### config.mk
export PLATFORM = ihp-sg13g2
export DESIGN_NAME = espacc_rtl_dma_read_splitter
export DESIGN_NICKNAME = d
export VERILOG_FILES = /design/src/rtl/espacc_dma_pkg.sv /design/src/rtl/espacc_rtl_dma_read_splitter.sv
export SDC_FILE = /design/constraint.sdc
export NUM_CORES = 1
export LEC_CHECK = 0
export CORE_UTILIZATION = 65
export DETAILED_ROUTE_END_ITERATION = 8
export DONT_BUFFER_PORTS = 1
export MAX_ROUTING_LAYER = Metal4
export PLACE_DENSITY_LB_ADDON = 0.12
export SKIP_LAST_GASP = 1
export SYNTH_ARGS = -nofsm -noshare
export SYNTH_HDL_FRONTEND = slang
export SYNTH_SLANG_ARGS = --single-unit
### constraint.sdc
create_clock -name clk -period 7 [get_ports clk]
set_input_delay 2.1 -clock clk [delete_from_list [all_inputs] [get_ports clk]]
set_output_delay 2.1 -clock clk [all_outputs]
set_load 0.01 [all_outputs]
### src/rtl/espacc_dma_pkg.sv
// Shared types and constants for the ESP accelerator DMA read path.
// Latency: n/a (declarations only).
// Backpressure: n/a.
package espacc_dma_pkg;

  // DMA ctrl field widths
  localparam int INDEX_W = 32;
  localparam int LEN_W   = 32;
  localparam int SIZE_W  = 3;

  // Word size codes carried on the ctrl size field
  localparam logic [SIZE_W-1:0] SIZE_BYTE  = 3'b000;
  localparam logic [SIZE_W-1:0] SIZE_HWORD = 3'b001;
  localparam logic [SIZE_W-1:0] SIZE_WORD  = 3'b010;
  localparam logic [SIZE_W-1:0] SIZE_DWORD = 3'b011;

  // Read splitter FSM encoding
  typedef enum logic [1:0] {
    ST_IDLE  = 2'd0,
    ST_ISSUE = 2'd1,
    ST_DATA  = 2'd2
  } rd_state_t;

  // Length of the next chunk: whatever is left, capped at the burst limit.
  function automatic logic [LEN_W-1:0] chunk_len(input logic [LEN_W-1:0] remaining,
                                                 input logic [LEN_W-1:0] max_burst);
    return (remaining < max_burst) ? remaining : max_burst;
  endfunction

endpackage

### src/rtl/espacc_rtl_dma_read_splitter.sv
// Splits one core DMA read request into sequential socket bursts of at most MAX_BURST beats.
// Latency: chunk request registered one cycle after acceptance/last beat; read beats pass through combinationally.
// Backpressure: one chunk outstanding; beats stall on acc_chnl_ready; socket beats are held off outside DATA.
module espacc_rtl_dma_read_splitter
  import espacc_dma_pkg::*;
#(
  parameter int unsigned DMA_BUS_WIDTH = 64,
  parameter int unsigned MAX_BURST     = 16
) (
  input  logic                     clk,
  input  logic                     rst,
  // core read request
  input  logic                     acc_ctrl_valid,
  output logic                     acc_ctrl_ready,
  input  logic [INDEX_W-1:0]       acc_ctrl_index,
  input  logic [LEN_W-1:0]         acc_ctrl_length,
  input  logic [SIZE_W-1:0]        acc_ctrl_size,
  // socket chunk request
  output logic                     dma_read_ctrl_valid,
  input  logic                     dma_read_ctrl_ready,
  output logic [INDEX_W-1:0]       dma_read_ctrl_data_index,
  output logic [LEN_W-1:0]         dma_read_ctrl_data_length,
  output logic [SIZE_W-1:0]        dma_read_ctrl_data_size,
  // socket read channel
  input  logic                     dma_read_chnl_valid,
  output logic                     dma_read_chnl_ready,
  input  logic [DMA_BUS_WIDTH-1:0] dma_read_chnl_data,
  // core read channel
  output logic                     acc_chnl_valid,
  input  logic                     acc_chnl_ready,
  output logic [DMA_BUS_WIDTH-1:0] acc_chnl_data,
  // status
  output logic                     busy,
  output logic                     req_done
);

  localparam logic [LEN_W-1:0] MAX_BURST_LEN = LEN_W'(MAX_BURST);

  rd_state_t          state;
  rd_state_t          state_nxt;
  logic [INDEX_W-1:0] cur_index;
  logic [LEN_W-1:0]   remaining;
  logic [LEN_W-1:0]   beats_left;

  logic               beat_hs;
  logic               last_beat;
  logic [LEN_W-1:0]   rem_after;
  logic [INDEX_W-1:0] idx_after;

  // The current chunk length lives in the registered ctrl length field, so the
  // post-chunk bookkeeping reuses it rather than keeping a second copy.
  assign beat_hs   = (state == ST_DATA) && dma_read_chnl_valid && acc_chnl_ready;
  assign last_beat = beat_hs && (beats_left == 32'd1);
  assign rem_after = remaining - dma_read_ctrl_data_length;
  assign idx_after = cur_index + dma_read_ctrl_data_length;

  assign busy          = (state != ST_IDLE);
  assign acc_chnl_data = dma_read_chnl_data;

  // FSM state register
  always_ff @(posedge clk or posedge rst) begin
    if (rst) begin
      state <= ST_IDLE;
    end else begin
      state <= state_nxt;
    end
  end

  // Next-state and handshake outputs; the read channel is only connected in DATA
  always_comb begin
    state_nxt           = state;
    acc_ctrl_ready      = 1'b0;
    acc_chnl_valid      = 1'b0;
    dma_read_chnl_ready = 1'b0;
    case (state)
      ST_IDLE: begin
        acc_ctrl_ready = 1'b1;
        if (acc_ctrl_valid && (acc_ctrl_length != '0)) begin
          state_nxt = ST_ISSUE;
        end
      end
      ST_ISSUE: begin
        if (dma_read_ctrl_ready) begin
          state_nxt = ST_DATA;
        end
      end
      ST_DATA: begin
        acc_chnl_valid      = dma_read_chnl_valid;
        dma_read_chnl_ready = acc_chnl_ready;
        if (last_beat) begin
          state_nxt = (rem_after == '0) ? ST_IDLE : ST_ISSUE;
        end
      end
      default: begin
        state_nxt = ST_IDLE;
      end
    endcase
  end

  // Socket request fields: loaded on entry to ISSUE, held until the socket takes them
  always_ff @(posedge clk or posedge rst) begin
    if (rst) begin
      dma_read_ctrl_valid       <= 1'b0;
      dma_read_ctrl_data_index  <= '0;
      dma_read_ctrl_data_length <= '0;
      dma_read_ctrl_data_size   <= '0;
    end else begin
      case (state)
        ST_IDLE: begin
          if (acc_ctrl_valid && (acc_ctrl_length != '0)) begin
            dma_read_ctrl_valid       <= 1'b1;
            dma_read_ctrl_data_index  <= acc_ctrl_index;
            dma_read_ctrl_data_length <= chunk_len(acc_ctrl_length, MAX_BURST_LEN);
            dma_read_ctrl_data_size   <= acc_ctrl_size;
          end
        end
        ST_ISSUE: begin
          if (dma_read_ctrl_ready) begin
            dma_read_ctrl_valid <= 1'b0;
          end
        end
        ST_DATA: begin
          if (last_beat && (rem_after != '0)) begin
            dma_read_ctrl_valid       <= 1'b1;
            dma_read_ctrl_data_index  <= idx_after;
            dma_read_ctrl_data_length <= chunk_len(rem_after, MAX_BURST_LEN);
          end
        end
        default: begin
          dma_read_ctrl_valid <= 1'b0;
        end
      endcase
    end
  end

  // Request progress counters; cur_index wraps modulo 2^32
  always_ff @(posedge clk or posedge rst) begin
    if (rst) begin
      cur_index  <= '0;
      remaining  <= '0;
      beats_left <= '0;
    end else begin
      case (state)
        ST_IDLE: begin
          if (acc_ctrl_valid) begin
            cur_index <= acc_ctrl_index;
            remaining <= acc_ctrl_length;
          end
        end
        ST_ISSUE: begin
          if (dma_read_ctrl_ready) begin
            beats_left <= dma_read_ctrl_data_length;
          end
        end
        ST_DATA: begin
          if (beat_hs) begin
            beats_left <= beats_left - 32'd1;
            if (beats_left == 32'd1) begin
              remaining <= rem_after;
              cur_index <= idx_after;
            end
          end
        end
        default: begin
          beats_left <= '0;
        end
      endcase
    end
  end

  // One-cycle completion pulse: zero-length accept or last beat of the final chunk
  always_ff @(posedge clk or posedge rst) begin
    if (rst) begin
      req_done <= 1'b0;
    end else begin
      req_done <= ((state == ST_IDLE) && acc_ctrl_valid && (acc_ctrl_length == '0)) ||
                  (last_beat && (rem_after == '0));
    end
  end

endmodule

==> impl_metrics.csv, run 1 <==
group,metric,value,unit
outcome,violations,"fanout limit",
outcome,status,"complete, but fails checks",
power_and_ir_drop,p_leak,552,nW
grt,grt_pass1_vias,7714,
yosys,synthDistinctLibCells,33,
finish,diodes,0,
timing,skew,0.0144,ns
grt,grt_first_pass_wirelength,51800,um
detailed_routing,dr.pass1.iters,4,
grt,track_usage,0.159,
timing,setup_tns,0,ns
setup_path,r2r_start,"dma_read_ctrl_data_length[0]",
detailed_routing,detail-route-antenna-nets,0,
placed_design,placed_cell_area,15900,um2
finish,post-route-util,0.708,
setup_path,cp_num_buf_inv,0,
setup_path,regToRegSetupSlack,4.11,ns
clock_tree,clockBufferDepth,3,
yosys,synth.yosys.seq_area_share,0.412,
clock_tree,clk_latency,0.37,ns
yosys,synth_seq_cells,140,
detailed_routing,viasPerCell,6.76,
placed_design,portBuffers,0,
power_and_ir_drop,p_per_area,229,nW/um2
clock_tree,hold_buffers,0,
finish,design_area,17500,um2
setup_path,path_class,"in -> out",
run,cap_violations,0,
yosys,netlist_instances,1162,
yosys,ys.flop_type,"dfrbpq_1",
finish,area_delta_synth_final,5.12,%
placed_design,place_hpwl,26300,um
clock_tree,cts_buffers,49,
setup_path,crit_end,"acc_chnl_valid",
power_and_ir_drop,peakVddDrop,0.00627,V
setup_path,start_kind,"primary input",
power_and_ir_drop,p_total,0.00400,W
setup_path,setup.worst_path.end_class,"output port",
timing,min_period,4.31,ns
floorplan,die_w,195,um
setup_path,cp.depth,1,
setup_path,slowest_delay,0.11,ns
clock_tree,clk_pin_slew_worst_paths,0.03,ns
detailed_routing,drc,0,
finish,drive_gt1_frac,0.0477,
setup_path,cp-startpoint,"dma_read_chnl_valid",
timing,post-route-period-util,0.615,
placed_design,pre_cts_ws,2.52,ns
floorplan,fp.coreArea,24700,um2
grt,grt_start_max_net_pins,17,
floorplan,die_area,38000,um2
setup_path,rr_worst_depth,11,
yosys,yosysWarningCount,1,
timing,fin_ws,2.69,ns
timing,hold_viol,0,
clock_tree,cts_setup_buffers,0,
timing,max_slew.worst_pin.slew,0.626,ns
detailed_routing,num_vias,7806,
setup_path,cp_top_family,"simple AND/OR/NAND/NOR gates",
timing,fmax,0.232,GHz
setup_path,cp_slowest_cell,"and2_1",
yosys,synth.avg_cell_area,14.3,um2
setup_path,timing.rr.end,"dma_read_ctrl_data_index[15]",
clock_tree,cts_root_buf,"buf_8",
setup_path,worst_ep_required_time,4.90,ns
timing,rsz0062_at_grt,"false",
grt,antenna_found_initial,0,
setup_path,crit_path_cell_trace,"and2_1",
timing,slew_headroom,0.750,
floorplan,start_util,0.674,
clock_tree,htreeDepth,5,
detailed_routing,wl_per_cell,28.7,um
timing,final_max_slew_viol_count,0,
clock_tree,cts_tree,"done",
floorplan,taps,0,
floorplan,dieHeight,195,um
clock_tree,clock-sinks,140,
clock_tree,ctsResizeCount,0,
grt,overflow,0,
timing,drv_fanout,1,
detailed_routing,drt-initial-drc-count,595,
yosys,syn_area,16600,um2
placed_design,gp_congestion,0.698,
setup_path,cp_max_fo,2,
finish,nets,1281,
floorplan,io_pins,274,
timing,setup_violations,0,
floorplan,rows,41,
detailed_routing,drt-total-wl,33100,um
worst_hold_path,hold_path.class,"reg -> reg",
setup_path,arrival,2.21,ns
[how the worst min path moves through the flow]
stage                   startpoint        endpoint  slack [ns]  cells after the start
finish              beats_left[10]  beats_left[10]        0.29                      1
detailed placement   remaining[13]   remaining[13]        0.28                      2
CTS                  remaining[13]   remaining[13]        0.29                      2
global route        beats_left[10]  beats_left[10]        0.31                      1
floorplan            remaining[13]   remaining[13]        0.26                      2
global placement     remaining[13]   remaining[13]        0.27                      2
[where the power goes]
part | switching [W] | total (W) | internal [W]
registers | 0.000258 | 0.00183 | 0.00157
logic | 0.000711 | 0.00120 | 0.000490
clock network | 0.000289 | 0.000971 | 0.000682
[synthesized netlist by cell type (7+ instances only)]
cell type	instances	share of area
a21o_1	18	0.014
a21oi_1	87	0.047
a221oi_1	11	0.0096
a22oi_1	42	0.027
and2_1	21	0.011
buf_1	164	0.072
buf_2	14	0.0076
dfrbpq_1	140	0.41
inv_1	53	0.017
mux2_1	47	0.051
nand2_1	85	0.037
nand2b_1	18	0.0098
nand3_1	44	0.024
nand4_1	24	0.016
nor2_1	85	0.037
nor2b_1	10	0.0055
nor3_1	39	0.021
nor4_1	29	0.019
o21ai_1	126	0.069
or2_1	20	0.011
or4_1	7	0.0061
xnor2_1	28	0.024
xor2_1	12	0.010
[per-layer routing]
layer / part of all wire / routed length (um) / global-route usage
Metal2: 0.50 / 16700 / 0.286
Metal4: 0.039 / 1290 / 0.00358
Metal5: 0 / 0 / -
Metal3: 0.46 / 15100 / 0.180
[sequential cells by signal, summed over array words and instances (netlist names), 2 cells and up]
register	count
beats_left	32
cur_index	32
dma_read_ctrl_data_index	32
dma_read_ctrl_data_length	5
dma_read_ctrl_data_size	3
remaining	32
state	2
[area by class of cell]
cell class	instances	area [um2]
multi-input cells	780	7900
fillers	1188	7210
flip-flops and latches	140	6860
clock buffers	49	1500
repair buffers	93	675
inverters	53	288
tie cells	27	196
clock inverters	12	65.3
[cell families after synthesis]
| family | after synthesis | synth area share |
|---|---|---|
| buffers and inverters | 241 | 0.112 |
| flip-flops | 140 | 0.412 |
| AO/OA/AOI/OAI | 284 | 0.167 |
| AND/OR/NAND/NOR | 409 | 0.222 |
| other | 1 | 0.000436 |
| multiplexers | 47 | 0.0513 |
| XOR/XNOR | 40 | 0.0349 |
[per-stage QoR]
step,hold WS [ns],cells
floorplan,0.263,1188
global placement,0.273,1093
detailed placement,0.282,1093
CTS,0.289,1154
global route,0.314,1154
finish,0.286,1154
[cells in the final DEF, fill, tap and decap left out, drive strengths merged, types with 7 or more instances in the layout]
master    n
a21o     18
a21oi    87
a221oi   11
a22oi    42
and2     21
buf     142
dfrbpq  140
inv      65
mux2     47
nand2    85
nand2b   18
nand3    44
nand4    24
nor2     85
nor2b    11
nor3     39
nor4     34
o21ai   126
or2      20
or4       7
tielo    27
xnor2    28
xor2     12
No activity file was read; power rests on OpenSTA's default activity.
==> run 2, diff against run 1 <==
- ABC_AREA: not set -> 1
- CORE_UTILIZATION: 65 -> 62
- clock period: 7 -> 4.4 ns (I/O delays scaled with it)
==> impl_metrics.csv, run 2 <==
group,metric,value,unit
yosys,netlist_instances,1143,
floorplan,rows,41,
clock_tree,ctsResizeCount,0,
yosys,synth.yosys.seq_area_share,0.440,
clock_tree,clock-sinks,140,
outcome,violations,"fanout limit",
worst_hold_path,hold_end,"beats_left[2]",
setup_path,start_kind,"flip-flop",
timing,fmax,0.280,GHz
yosys,synth_simple_gate_area_frac,0.206,
floorplan,io_pins,274,
yosys,ys.flop_type,"dfrbpq_1",
finish,nFillCells,1233,
yosys,synth_compound_area_frac,0.162,
timing,skew,0.00752,ns
finish,nets,1300,
placed_design,dp_cells,1112,
power_and_ir_drop,p_per_area,374,nW/um2
yosys,synth_seq_cells,140,
timing,setup_violations,0,
run,cap_violations,0,
grt,antenna_found_initial,0,
yosys,netlist_top_cells_area,"dfrbpq_1, o21ai_1, nand2_1, buf_1, inv_1",
floorplan,start_util,0.637,
detailed_routing,drt-initial-drc-count,324,
yosys,synth_mux_area_frac,0.0151,
setup_path,setup.worst_path.end_class,"flip-flop",
detailed_routing,detail-route-antenna-nets,0,
detailed_routing,num_vias,7090,
floorplan,taps,0,
placed_design,place_hpwl,23300,um
placed_design,gp_congestion,0.669,
finish,final_cell_mix,"inv_1, o21ai_1, nand2_1",
clock_tree,cts_buffers,49,
finish,diodes,0,
yosys,yosysWarningCount,1,
finish,drive_gt1_frac,0.0784,
worst_hold_path,holdCritStartpoint,"beats_left[2]",
yosys,synthDistinctLibCells,34,
clock_tree,cts_root_buf,"buf_8",
timing,max_slew.worst_pin.slew,0.405,ns
detailed_routing,drt-total-wl,29500,um
yosys,synth_xor_area_frac,0.0363,
outcome,status,"complete, but fails checks",
power_and_ir_drop,peakVddDrop,0.00650,V
clock_tree,clk_pin_slew_worst_paths,0.02,ns
timing,min_period,3.57,ns
setup_path,timing.rr.end,"dma_read_ctrl_data_index[25]",
timing,drv_fanout,1,
clock_tree,hold_buffers,0,
clock_tree,clk_latency,0.37,ns
timing,hold_viol,0,
floorplan,die_w,194,um
finish,stdcell_count,1173,
setup_path,path_class,"reg -> reg",
power_and_ir_drop,p_leak,579,nW
worst_hold_path,whs_path_depth,2,
finish,area_delta_synth_final,7.04,%
floorplan,dieHeight,194,um
timing,post-route-period-util,0.812,
yosys,ys_top_cells_by_count,"o21ai_1, inv_1, nand2_1",
yosys,synth_top_area_share,0.440,
grt,grt_start_max_net_pins,17,
yosys,synth.avg_cell_area,13.6,um2
finish,mostFrequentLayoutCell,"inv_1",
detailed_routing,viasPerCell,6.04,
yosys,yosysMostFrequentCell,"o21ai_1",
detailed_routing,wl_per_cell,25.1,um
floorplan,die_area,37500,um2
setup_path,worst_ep_required_time,4.64,ns
placed_design,portBuffers,0,
setup_path,r2r_start,"dma_read_ctrl_data_length[0]",
setup_path,regToRegSetupSlack,0.83,ns
setup_path,cp_max_fo,8,
timing,slew_headroom,0.839,
floorplan,fp.coreArea,24500,um2
setup_path,arrival,3.81,ns
timing,setup_tns,0,ns
grt,grt_pass1_vias,7264,
grt,overflow,0,
detailed_routing,drc,0,
grt,grt_first_pass_wirelength,46600,um
yosys,syn_area,15600,um2
setup_path,rr_worst_depth,24,
clock_tree,cts_tree,"done",
grt,track_usage,0.148,
clock_tree,htreeDepth,5,
clock_tree,cts_setup_buffers,0,
timing,final_max_slew_viol_count,0,
timing,rsz0062_at_grt,"false",
yosys,synth_comb_area_leader,"simple AND/OR/NAND/NOR gates",
worst_hold_path,hold_path.class,"reg -> reg",
setup_path,cp-startpoint,"dma_read_ctrl_data_length[0]",
yosys,yosysTopAreaCell,"dfrbpq_1",
clock_tree,clockBufferDepth,3,
detailed_routing,dr.pass1.iters,6,
run 2: layout make-up:
cell class                 instances  area, um2  share of cell area
multi-input combinational        701       6550               0.393
sequential                       140       6860               0.411
inverter                         164        933              0.0559
timing repair buffer              80        581              0.0348
clock buffer                      49       1500              0.0901
tie                               27        196              0.0117
clock inverter                    12       65.3             0.00391
run 2: logic make-up (layout without fill, tap and decap cells):
family	after synthesis	count (layout)
muxes	13	13
buffers and inverters	301	305
xor gates and xnor gates	39	39
other	1	27
AOI/OAI and AO/OA	266	266
DFF	140	140
and+or+nand+nor	383	383
run 2: how the worst max path moves through the flow:
stage	endpoint	cells after the start
global route	dma_read_ctrl_data_index[31]	21
floorplan	beats_left[0]	1
detailed placement	dma_read_ctrl_data_index[26]	25
global placement	dma_read_ctrl_data_index[25]	24
finish	dma_read_ctrl_data_index[25]	24
CTS	dma_read_ctrl_data_index[31]	21
run 2: metal layers:
layer / track usage / wire length [um] / share of wire
Metal3: 0.172 / 13000 / 0.44
Metal2: 0.257 / 15700 / 0.53
Metal5: - / 0 / 0
Metal4: 0.00711 / 817 / 0.028
run 2: power by group:
part           switching (W)  internal [W]
Sequential          0.000315       0.00254
Clock               0.000465       0.00109
Combinational        0.00116      0.000667
Total                0.00194       0.00429
run 2: critical path: stages (launching register included):
cell      delay [ns]
dfrbpq_1        0.30
nand2_2         0.11
a21oi_1         0.13
nand2_1         0.09
nand3_1         0.05
nand2_1         0.07
nand3_1         0.06
nand4_1         0.22
nor2_2          0.12
nand4_1         0.23
nor3_1          0.20
nand3_1         0.21
nor3_2          0.17
nand3_1         0.15
nor2b_2         0.10
xnor2_1         0.11
nand2_1         0.07
nor2_1          0.12
nand3_1         0.17
nor2_1          0.11
nor2b_2         0.07
buf_1           0.11
buf_1           0.20
buf_1           0.17
o21ai_1         0.10
run 2: metrics by stage:
| step | area, um2 | worst slack, ns | util | hold WS (ns) | total power, W |
|---|---|---|---|---|---|
| after floorplan | 15800 | 0.483 | - | 0.276 | 0.00434 |
| after global placement | 15100 | 0.985 | 0.618 | 0.293 | 0.00464 |
| after detailed placement | 15100 | 0.853 | 0.618 | 0.291 | 0.00469 |
| after CTS | 16700 | 0.840 | 0.682 | 0.299 | 0.00625 |
| after global routing | 16700 | 0.378 | 0.682 | 0.316 | 0.00662 |
| final | 16700 | 0.828 | 0.682 | 0.297 | 0.00624 |
==> run 3, diff against run 2 <==
- clock period: 4.4 -> 3.3 ns (I/O delays scaled with it)
==> impl_metrics.csv, run 3 (synthesized netlist as in run 2, its figures left out) <==
group,metric,value,unit
finish,nets,1343,
floorplan,dieHeight,194,um
outcome,status,"complete, but fails checks",
setup_path,setup.worst_path.end_class,"flip-flop",
grt,grt_busiest_layer,"Metal2",
timing,hold_viol,0,
detailed_routing,wl_per_cell,24.5,um
finish,design_area,17100,um2
worst_hold_path,hold_path.class,"reg -> reg",
timing,post-route-period-util,0.922,
floorplan,io_pins,274,
power_and_ir_drop,peakVddDrop,0.00912,V
finish,mostFrequentLayoutCell,"inv_1",
floorplan,taps,0,
outcome,violations,"fanout limit",
placed_design,place_hpwl,23100,um
clock_tree,cts_tree,"done",
setup_path,crit_path_cell_trace,"buf_2 -> nand2_1 -> nand2_1 -> nor2_1 -> nand3_1 -> nand2_2 -> nand4_1 -> nor3_2 -> nand4_1 -> nor3_2 -> nand4_1 -> buf_2 -> nor3_2 -> nand3_1 -> nor3_2 -> nand3_1 -> nor3_2 -> nand2_1 -> nand2_1 -> nand3_1 -> nand3_1 -> nand2_1",
detailed_routing,drt-initial-drc-count,401,
setup_path,cp_top_family,"simple AND/OR/NAND/NOR gates",
timing,drv_fanout,1,
grt,gr-usage-metal4,0.00652,
timing,max_slew.worst_pin.slew,0.316,ns
finish,drive_gt1_frac,0.0962,
floorplan,fp.coreArea,24500,um2
finish,area_delta_synth_final,9.76,%
finish,final_cell_mix,"inv_1, o21ai_1, nand2_1",
floorplan,die_w,194,um
floorplan,die_area,37500,um2
timing,setup_violations,0,
timing,skew,0.0108,ns
timing,final_max_slew_viol_count,0,
grt,antenna_found_initial,0,
detailed_routing,num_vias,7173,
placed_design,placed_cell_area,15300,um2
setup_path,arrival,3.29,ns
timing,setup_tns,0,ns
run,cap_violations,0,
timing,slew_headroom,0.874,
clock_tree,clk_pin_slew_worst_paths,0.03,ns
grt,metal3_usage,0.168,
setup_path,worst_ep_required_time,3.54,ns
grt,grt_start_max_net_pins,17,
timing,min_period,3.04,ns
clock_tree,cts_root_buf,"buf_8",
detailed_routing,detail-route-antenna-nets,0,
grt,use_metal2,0.254,
placed_design,gp_congestion,0.665,
clock_tree,clock-sinks,140,
power_and_ir_drop,p_total,0.00838,W
clock_tree,clk_latency,0.37,ns
grt,track_usage,0.145,
power_and_ir_drop,p_per_area,490,nW/um2
grt,grt_pass1_vias,7288,
detailed_routing,drc,0,
grt,overflow,0,
setup_path,start_kind,"flip-flop",
power_and_ir_drop,p_leak,562,nW
clock_tree,cts_buffers,49,
finish,diodes,0,
detailed_routing,dr.pass1.iters,4,
floorplan,rows,41,
floorplan,start_util,0.637,
clock_tree,clockBufferDepth,3,
timing,fmax,0.329,GHz
grt,grt_first_pass_wirelength,45800,um
setup_path,cp_max_fo,4,
detailed_routing,drt-total-wl,29800,um
setup_path,cp_num_buf_inv,2,
finish,nFillCells,1186,
setup_path,slowest_delay,0.23,ns
clock_tree,hold_buffers,0,
finish,post-route-util,0.699,
detailed_routing,viasPerCell,5.90,
clock_tree,htreeDepth,5,
setup_path,cp_slowest_cell,"dfrbpq_1",
placed_design,portBuffers,0,
setup_path,path_class,"reg -> reg",
run 3: stage by stage:
stage                     std cells  setup WS, ns  hold WS [ns]
after floorplan                1169         0.596         0.276
after CTS                      1186        0.0768         0.309
after global routing           1216       -0.0715         0.327
after global placement         1125         0.200         0.295
after detailed placement       1125        0.0729         0.300
final                          1216         0.258         0.307
run 3: layout make-up:
class,instances,area [um2],area share
Clock inverter,12,65.3,0.00382
Timing Repair Buffer,123,971,0.0567
Multi-Input combinational cell,701,6580,0.385
Sequential cell,140,6860,0.401
Clock buffer,49,1500,0.0879
Inverter,164,934,0.0546
Tie cell,27,196,0.0115
run 3: where the power goes:
part / internal (W) / switching [W]
Clock: 0.00145 / 0.000617
Combinational: 0.000948 / 0.00159
Sequential: 0.00339 / 0.000387
Total: 0.00578 / 0.00260
run 3: what timing repair did:
item	CTS	global route
setup buffers	0	30
gates resized for setup	0	9
endpoints found under the setup margin	0	46
run 3: layer usage:
| metal | vias to the layer above | routed length (um) |
|---|---|---|
| Metal5 | - | 0 |
| Metal4 | 0 | 949 |
| Metal3 | 173 | 12900 |
| Metal2 | 3173 | 15900 |
| Metal1 | 3827 | - |
run 3: final timing paths:
check                                        startpoint             end  slack, ns  cells after the start
min reg2reg                                remaining[9]    remaining[9]       0.31                      2
max reg2reg                dma_read_ctrl_data_length[4]   cur_index[31]       0.26                     22
min                                        remaining[9]    remaining[9]       0.31                      2
max                        dma_read_ctrl_data_length[4]   cur_index[31]       0.26                     22
min in group asynchronous                           rst  beats_left[16]       0.82                      1
max in group asynchronous                           rst   cur_index[21]       1.72                      4
run 3: tightest hold or removal path, cell delays in order (launching register included):
cell and delay, ns:
dfrbpq_1 0.19, nand2_1 0.04, o21ai_1 0.04
